## config.mk

```make
export PLATFORM = ihp-sg13g2
export DESIGN_NAME = grid_cursor
export DESIGN_NICKNAME = d
export VERILOG_FILES = /design/src/rtl/grid_cursor.sv
export SDC_FILE = /design/constraint.sdc
export NUM_CORES = 1
export LEC_CHECK = 0
export BUFFER_PORTS_ARGS = -buffer_cell sg13g2_buf_4
export CAP_MARGIN = 20
export CORE_AREA = 18 18 96 99
export CTS_BUF_LIST = sg13g2_buf_8
export DETAILED_ROUTE_END_ITERATION = 10
export DIE_AREA = 0 0 114 117
export PLACE_DENSITY = 0.62
export SYNTH_ARGS = -nofsm -noshare
export SYNTH_HDL_FRONTEND = slang
export SYNTH_SLANG_ARGS = --single-unit
```

## constraint.sdc

```tcl
create_clock -name clk -period 1.22 [get_ports clk]
set_input_delay 0.122 -clock clk [delete_from_list [all_inputs] [get_ports clk]]
set_output_delay 0.122 -clock clk [all_outputs]
set_load 0.01 [all_outputs]
```

## src/rtl/grid_cursor.sv

```systemverilog
// grid_cursor: cursor for a ROWS x COLS tile board.
// Four held direction buttons move the cursor. A press moves it at once. A held direction
// auto-repeats after REPEAT_DELAY cycles, then every REPEAT_RATE cycles. At an edge the
// cursor either wraps round (WRAP=1) or is held in place (WRAP=0). Opposite buttons cancel.
// Define GRID_CURSOR_SEL_EN to add the two-cell selection ports (sel, sel_bus, sel_cnt).
module grid_cursor #(
    parameter int unsigned ROWS         = 6,
    parameter int unsigned COLS         = 6,
    parameter int unsigned WRAP         = 1,
    parameter int unsigned REPEAT_DELAY = 24,
    parameter int unsigned REPEAT_RATE  = 8,
    parameter int unsigned RST_POS      = 0,
    localparam int unsigned RW          = $clog2(ROWS),
    localparam int unsigned CW          = $clog2(COLS)
) (
    input  logic                 clk,
    input  logic                 rst,
    input  logic                 up,
    input  logic                 down,
    input  logic                 left,
    input  logic                 right,
`ifdef GRID_CURSOR_SEL_EN
    input  logic                 sel,
    output logic [ROWS*COLS-1:0] sel_bus,
    output logic [1:0]           sel_cnt,
`endif
    output logic [ROWS*COLS-1:0] cur_bus,
    output logic [RW-1:0]        row,
    output logic [CW-1:0]        col,
    output logic                 moved
);

    localparam int unsigned NPOS     = ROWS * COLS;
    localparam int unsigned CNT_SPAN = (REPEAT_DELAY > REPEAT_RATE) ? REPEAT_DELAY : REPEAT_RATE;
    localparam int unsigned CNTW     = $clog2(CNT_SPAN) + 1;

    localparam logic [CNTW-1:0] DELAY_LAST = CNTW'(REPEAT_DELAY - 1);
    localparam logic [CNTW-1:0] RATE_LAST  = CNTW'(REPEAT_RATE - 1);
    localparam logic [CNTW-1:0] CNT_SAT    = {CNTW{1'b1}};
    localparam logic [RW-1:0]   ROW_LAST   = RW'(ROWS - 1);
    localparam logic [CW-1:0]   COL_LAST   = CW'(COLS - 1);
    localparam logic [RW-1:0]   ROW_RST    = RW'(RST_POS / COLS);
    localparam logic [CW-1:0]   COL_RST    = CW'(RST_POS % COLS);

    typedef enum logic [1:0] {
        StIdle,
        StDelay,
        StRate
    } rep_state_e;

    rep_state_e      state_q, state_d;
    logic [CNTW-1:0] cnt_q, cnt_d;
    logic [RW-1:0]   row_q, row_d, nxt_row;
    logic [CW-1:0]   col_q, col_d, nxt_col;
    logic            moved_q, moved_d;
    logic [3:0]      prev_q, prev_d;
    logic            lock_q, lock_d;
    logic [3:0]      btn;
    logic [3:0]      held;
    logic            press;
    logic            step;
    logic            v_dn, v_up, h_rt, h_lt;

    assign btn = {up, down, left, right};

    // Buttons held through reset stay masked until every button has been released,
    // so a key still down after reset cannot look like a fresh press.
    always_comb begin
        held   = lock_q ? 4'b0000 : btn;
        lock_d = lock_q & (|btn);
        prev_d = held;
        press  = |(held & ~prev_q);
    end

    // Candidate position one step away on each axis, with opposite buttons cancelling.
    always_comb begin
        v_dn    = held[2] & ~held[3];
        v_up    = held[3] & ~held[2];
        h_rt    = held[0] & ~held[1];
        h_lt    = held[1] & ~held[0];
        nxt_row = row_q;
        nxt_col = col_q;
        if (v_dn) begin
            if (row_q == ROW_LAST) begin
                nxt_row = (WRAP != 0) ? '0 : row_q;
            end else begin
                nxt_row = row_q + RW'(1);
            end
        end else if (v_up) begin
            if (row_q == '0) begin
                nxt_row = (WRAP != 0) ? ROW_LAST : row_q;
            end else begin
                nxt_row = row_q - RW'(1);
            end
        end
        if (h_rt) begin
            if (col_q == COL_LAST) begin
                nxt_col = (WRAP != 0) ? '0 : col_q;
            end else begin
                nxt_col = col_q + CW'(1);
            end
        end else if (h_lt) begin
            if (col_q == '0) begin
                nxt_col = (WRAP != 0) ? COL_LAST : col_q;
            end else begin
                nxt_col = col_q - CW'(1);
            end
        end
    end

    // Auto-repeat sequencer: decides on which cycles the held directions take a step.
    always_comb begin
        state_d = state_q;
        cnt_d   = cnt_q;
        step    = 1'b0;
        if (held == 4'b0000) begin
            state_d = StIdle;
            cnt_d   = '0;
        end else if (press) begin
            step    = 1'b1;
            state_d = StDelay;
            cnt_d   = '0;
        end else begin
            case (state_q)
                StDelay: begin
                    if (cnt_q == DELAY_LAST) begin
                        step    = 1'b1;
                        state_d = StRate;
                        cnt_d   = '0;
                    end else if (cnt_q != CNT_SAT) begin
                        cnt_d = cnt_q + CNTW'(1);
                    end
                end
                StRate: begin
                    if (cnt_q == RATE_LAST) begin
                        step  = 1'b1;
                        cnt_d = '0;
                    end else if (cnt_q != CNT_SAT) begin
                        cnt_d = cnt_q + CNTW'(1);
                    end
                end
                default: begin
                    // Held with no new edge while idle cannot normally occur; start timing.
                    state_d = StDelay;
                    cnt_d   = '0;
                end
            endcase
        end
    end

    // Commit a step; moved only when the position really changes on some axis.
    always_comb begin
        row_d   = step ? nxt_row : row_q;
        col_d   = step ? nxt_col : col_q;
        moved_d = step & ((nxt_row != row_q) | (nxt_col != col_q));
    end

    // Cursor, repeat and button-history state.
    always_ff @(posedge clk or posedge rst) begin
        if (rst) begin
            state_q <= StIdle;
            cnt_q   <= '0;
            row_q   <= ROW_RST;
            col_q   <= COL_RST;
            moved_q <= 1'b0;
            prev_q  <= 4'b0000;
            lock_q  <= 1'b1;
        end else begin
            state_q <= state_d;
            cnt_q   <= cnt_d;
            row_q   <= row_d;
            col_q   <= col_d;
            moved_q <= moved_d;
            prev_q  <= prev_d;
            lock_q  <= lock_d;
        end
    end

    // One-hot highlight decoded from the row/col registers.
    always_comb begin
        cur_bus = '0;
        for (int r = 0; r < ROWS; r++) begin
            for (int c = 0; c < COLS; c++) begin
                cur_bus[r*COLS+c] = (row_q == RW'(r)) && (col_q == CW'(c));
            end
        end
    end

    assign row   = row_q;
    assign col   = col_q;
    assign moved = moved_q;

`ifdef GRID_CURSOR_SEL_EN
    logic            sel_prev_q;
    logic [NPOS-1:0] sel_bus_q, sel_bus_d;
    logic [1:0]      sel_cnt_q, sel_cnt_d;
    logic            sel_rise;
    logic            sel_hit;

    // Toggle selection of the cursor cell on a sel rising edge, at most two cells held.
    always_comb begin
        sel_bus_d = sel_bus_q;
        sel_cnt_d = sel_cnt_q;
        sel_rise  = sel & ~sel_prev_q;
        sel_hit   = |(sel_bus_q & cur_bus);
        if (sel_rise) begin
            if (sel_hit) begin
                sel_bus_d = sel_bus_q & ~cur_bus;
                sel_cnt_d = sel_cnt_q - 2'd1;
            end else if (sel_cnt_q < 2'd2) begin
                sel_bus_d = sel_bus_q | cur_bus;
                sel_cnt_d = sel_cnt_q + 2'd1;
            end
        end
    end

    // Selection storage.
    always_ff @(posedge clk or posedge rst) begin
        if (rst) begin
            sel_prev_q <= 1'b0;
            sel_bus_q  <= '0;
            sel_cnt_q  <= 2'd0;
        end else begin
            sel_prev_q <= sel;
            sel_bus_q  <= sel_bus_d;
            sel_cnt_q  <= sel_cnt_d;
        end
    end

    assign sel_bus = sel_bus_q;
    assign sel_cnt = sel_cnt_q;
`endif

endmodule

```

==> out/metrics.yaml, run 1 <==
power_and_ir_drop:
  internal_power_uw: 1849
  powerDensity_mw_per_mm2: 827.2
  switchingPower_uw: 800.9
  netSwitchingFraction_pct: 30.22
  vdd_drop_max_uv: 3875
  comb_power_share_pct: 39.4
  clkPwrFrac_pct: 17.5
  leakage_uw: 0.2037
  share_seq_of_total_power_pct: 43.1
synth:
  ys_seq_area_share_pct: 41.83
  ys.flop_type: "dfrbpq_1"
  synthesis.area_mm2: 0.002342
  ys_seq_elements: 20
  syn_inst: 168
  ys_top_cells_by_area: "dfrbpq_1 (42%), nor2_1 (14%), nor2b_1 (4.6%)"
  avgSynthCellArea_um2: 13.94
  netlist.area_leader.share_pct: 41.83
  netlist.top_cell.by_area: "dfrbpq_1"
  yosys_warnings: 1
  syn-num-nets: 174
  synth_cell_type_count: 26
timing:
  finalCritPeriodShare_pct: 95.11
  slew_violations: 0
  fin_tns_setup_ns: 0
  fmax_mhz: 861.8
  slew_headroom_pct: 88.68
  setup_viol: 0
  worst_slack_ns: 0.05960
  min_period_ns: 1.160
  rsz0062_at_grt: "true"
  hold_viol: 0
  clock_skew_ns: 0.0008960
  worst-slew-pin-transition_ns: 0.2839
  drv_fanout: 0
placement:
  postPlaceCellArea_mm2: 0.003079
  io_buffers: 48
  place_ws_ns: 0.1419
  post-dp-hpwl_um: 4567
  finalWeightedCongestion: 0.4917
run:
  cap_violations: 0
setup_path:
  endpoint_kind: "output pin"
  arrival_ns: 1.04
  reg2reg_to: "row[1]"
  reg2reg_slack_ns: 0.15
  timing.rr.start: "lock_q"
  start_kind: "register"
  worstPathMaxFanout: 6
  path_cells: "nor2b_1 > nand2_1 > nor2_1 > buf_4"
  critPathTopFamily: "simple AND/OR/NAND/NOR gates"
  cp_num_buf_inv: 1
  slowest_stage: "dfrbpq_1"
  criticalPathCategory: "reg2out"
  slowest_delay_ns: 0.24
  required_ns: 1.10
  reg2reg_depth: 6
floorplan:
  start_util_pct: 37.95
  rows: 21
  die_y_um: 117
  ios: 49
  core_area_mm2: 0.006173
  die_x_um: 114
  dieArea_mm2: 0.01334
  nWellTaps: 0
worst_hold_path:
  min_delay_path_depth: 2
  hp-start: "up"
  hold_end: "prev_q[3]"
  holdCritPathClass: "in2reg"
layout:
  final_common_cell: "buf_4"
  mostFrequentLayoutCells: "buf_4 (48), nor2_1 (44), dfrbpq_1 (20)"
  fill_cells: 375
  final_layout_size_suffix_gt1_share_pct: 28.51
  fin_nets: 236
  n_antenna_cell: 0
  fin_util_pct: 51.91
  area.growth.synth_to_final_pct: 36.79
  postLayoutCellArea_mm2: 0.003204
global_routing:
  grt_overflow: 0
  grt_pass1_wl_um: 9043
  grt.total_usage_pct: 6.018
  grt_pass1_vias: 1359
  antenna_found_initial: 0
  grt_max_degree: 9
route:
  drc: 0
  drt-pass1-iter-count: 5
  post_drt_wl_per_cell_um: 24.17
  dr.max_layer_used: "Metal4"
  drt_iter0_drc: 51
  wl_metal3_um: 1961
  wl_metal4_um: 50
  vias: 1338
  routed_wl_um: 5510
  ant_nets: 0
  routed_via_density: 5.868
  wl_metal2_um: 3497
cts:
  h-tree-depth: 2
  root_buffer: "buf_8"
  clockBufferDepth: 2
  ctsResizeCount: 0
  cts.sinks: 20
  postCtsHoldBufs: 0
  cts_made_buffers: 5
  cts_post_setup_buffers_inserted: 0
  cts_tree: "built"
  clk_pin_slew_worst_paths_ns: 0.03
  insertion_delay_ns: 0.14
status:
  status: "finished clean"
cell type report:
class | instances | area, um2 | area share, %
flip-flops and latches | 20 | 979.8 | 30.58
repair buffers | 58 | 772.9 | 24.12
multi-input cells | 140 | 1306 | 40.77
inverters | 5 | 27.22 | 0.8494
clock buffers | 5 | 117.9 | 3.681
power by group through the flow:
stage                     combinational (uW)  sequential [uW]  clock (uW)
after CTS                               1040             1150         474
after floorplan                          525             1160           0
after global routing                    1150             1160         500
after global placement                  1020             1150           0
final                                   1040             1140         463
after detailed placement                1040             1150           0
how the worst max path moves through the flow:
| stage | to | from | depth (start not counted) | slack [ns] |
|---|---|---|---|---|
| global route | cur_bus[33] | col[0] | 4 | -0.03 |
| detailed placement | row[1] | lock_q | 6 | 0.14 |
| global placement | row[1] | lock_q | 6 | 0.18 |
| finish | cur_bus[33] | col[0] | 4 | 0.06 |
| floorplan | col[1] | cnt_q[0] | 5 | 0.20 |
| CTS | cur_bus[33] | col[0] | 4 | 0.03 |
cells in the mapped netlist, drive strengths merged, types with 3 or more instances:
master / number
a21o: 3
a21oi: 11
a22oi: 4
and2: 7
buf: 3
dfrbpq: 20
inv: 5
mux2: 5
nand2: 13
nand2b: 8
nand3: 6
nand3b: 3
nand4: 3
nor2: 44
nor2b: 12
nor3: 6
o21ai: 7
metal layers:
metal / GRT usage, % / vias up
Metal4: 0 / 0
Metal2: 16.32 / 619
Metal3: 8.502 / 14
Metal5: 0 / -
Metal1: - / 705
registers in the layout (all words and copies together), names as in the netlist:
signal,flops
moved,1
state_q,2
prev_q,4
lock_q,1
col,3
row,3
cnt_q,6
per-stage QoR:
stage | power [uW] | hold WS (ns) | cells
after global placement | 2166 | 0.2878 | 223
final | 2650 | 0.1441 | 228
after floorplan | 1687 | 0.2085 | 168
after detailed placement | 2190 | 0.2887 | 223
after CTS | 2663 | 0.1390 | 228
after global routing | 2815 | 0.1379 | 228
logic make-up (layout without fill, tap and decap cells):
family / Yosys count / after routing / synth area share [%]
xor+xnor: 3 / 3 / 1.859
simple gates: 107 / 107 / 38.65
mux: 5 / 5 / 4.261
flops: 20 / 20 / 41.83
buf+inv: 8 / 68 / 2.711
compound gates: 25 / 25 / 10.68
(Power assumes the default switching activity.)
==> inputs of run 2 (changes only) <==
--- a/config.mk
+++ b/config.mk
@@ -7,11 +7,11 @@
 export LEC_CHECK = 0
 export BUFFER_PORTS_ARGS = -buffer_cell sg13g2_buf_4
 export CAP_MARGIN = 20
-export CORE_AREA = 18 18 96 99
+export CORE_AREA = 18 18 86 89
 export CTS_BUF_LIST = sg13g2_buf_8
 export DETAILED_ROUTE_END_ITERATION = 10
-export DIE_AREA = 0 0 114 117
-export PLACE_DENSITY = 0.62
+export DIE_AREA = 0 0 104 107
+export PLACE_DENSITY = 0.79
 export SYNTH_ARGS = -nofsm -noshare
 export SYNTH_HDL_FRONTEND = slang
 export SYNTH_SLANG_ARGS = --single-unit
==> out/metrics.yaml, run 2 (synthesized netlist as in run 1, its figures left out) <==
floorplan:
  core_area_mm2: 0.004605
  rows: 18
  die_x_um: 104
  ios: 49
  start_util_pct: 50.87
  dieArea_mm2: 0.01113
  die_y_um: 107
  nWellTaps: 0
cts:
  cts_post_setup_buffers_inserted: 0
  root_buffer: "buf_8"
  cts_made_buffers: 5
  clockBufferDepth: 2
  cts.sinks: 20
  insertion_delay_ns: 0.14
  cts_tree: "built"
  clk_pin_slew_worst_paths_ns: 0.03
  h-tree-depth: 2
  postCtsHoldBufs: 0
setup_path:
  endpoint_kind: "output pin"
  arrival_ns: 1.09
  path_cells: "buf_1 > nand3b_1 > nor2_1 > buf_4"
  worstPathMaxFanout: 7
  reg2reg_slack_ns: 0.15
  criticalPathCategory: "reg2out"
  required_ns: 1.10
  start_kind: "register"
  slowest_stage: "nand3b_1"
  slowest_delay_ns: 0.28
layout:
  final_common_cell: "buf_4"
  largest_reg_flops: 6
  fin_util_pct: 69.54
  final_layout_size_suffix_gt1_share_pct: 30.09
  multi_input_area_mm2: 0.001319
  n_antenna_cell: 0
  mostFrequentLayoutCells: "buf_4 (48), nor2_1 (44), dfrbpq_1 (20)"
  final_cell_count_no_fill: 226
  fin_nets: 234
  ff_latch_area_um2: 979.8
  area.growth.synth_to_final_pct: 36.72
  regMostFlops: "cnt_q"
  fill_cells: 220
  reg_top3: "cnt_q x6, prev_q x4"
route:
  drt-pass1-iter-count: 4
  routed_wl_um: 5616
  ant_nets: 0
  drt_iter0_drc: 55
  routed_via_density: 6.044
  post_drt_wl_per_cell_um: 24.85
  vias: 1366
  drc: 0
worst_hold_path:
  holdCritPathClass: "in2reg"
global_routing:
  grt_pass1_wl_um: 8755
  grt_max_degree: 9
  antenna_found_initial: 0
  grt_overflow: 0
  grt_pass1_vias: 1335
  grt.total_usage_pct: 7.157
timing:
  drv_fanout: 0
  worst_slack_ns: 0.004750
  worst_hold_slack_ns: 0.1463
  rsz0062_at_grt: "true"
  setup_viol: 0
  worst-slew-pin-transition_ns: 0.2846
  min_period_ns: 1.215
  slew_violations: 0
  slew_headroom_pct: 88.65
  fin_tns_setup_ns: 0
  clock_skew_ns: 0.002679
  fmax_mhz: 822.9
  hold_viol: 0
  finalCritPeriodShare_pct: 99.61
placement:
  post-dp-hpwl_um: 4586
  io_buffers: 48
  place_ws_ns: 0.1697
  finalWeightedCongestion: 0.4892
  dp.cells: 221
status:
  status: "finished clean"
power_and_ir_drop:
  leakage_uw: 0.1155
  powerDensity_mw_per_mm2: 834.4
  vdd_drop_max_uv: 11160
run:
  cap_violations: 0
## run 2: critical path, delay by kind of cell, from the launching register on
kind	cells	cell delay [ns]
buffers and inverters	2	0.28
and+or+nand+nor	2	0.43
DFF	1	0.24
## run 2: stage by stage
| stage | power, uW | cell area [um2] |
|---|---|---|
| floorplan | 1687 | 2342 |
| global placement | 2143 | 3065 |
| detailed placement | 2179 | 3065 |
| CTS | 2647 | 3182 |
| global route | 2821 | 3202 |
| finish | 2672 | 3202 |
## run 2: per-layer routing
| metal | GRT usage (%) | wire length (um) | vias up |
|---|---|---|---|
| Metal5 | 0 | 0 | - |
| Metal4 | 0 | 161 | 0 |
| Metal3 | 9.938 | 2073 | 41 |
| Metal2 | 20.27 | 3380 | 631 |
| Metal1 | - | - | 694 |
## run 2: path summary, 6_finish.rpt
kind                                to      from  depth (start not counted)
max                        cur_bus[20]    col[1]                          4
min                          prev_q[1]      left                          2
max reg2reg                     row[2]    lock_q                          6
min reg2reg                   cnt_q[0]  cnt_q[0]                          1
max in group asynchronous        moved       rst                          3
min in group asynchronous     cnt_q[5]       rst                          2
## run 2: report_power, final
part	internal (uW)	switching [uW]	total (uW)
clock network	301	160	462
logic	507	541	1050
registers	1040	118	1160
total	1850	819	2670
## run 2: layout make-up
cell class                      instances  share of cell area, %
Clock buffer                            5                  3.683
Inverter                                5                 0.8499
Multi-Input combinational cell        140                  41.19
Sequential cell                        20                  30.59
Timing Repair Buffer                   56                  23.68
## run 2: what timing repair did
item,in CTS,in global routing
setup endpoints to repair,0,18
resized for setup,0,5
hold endpoints to repair,0,0
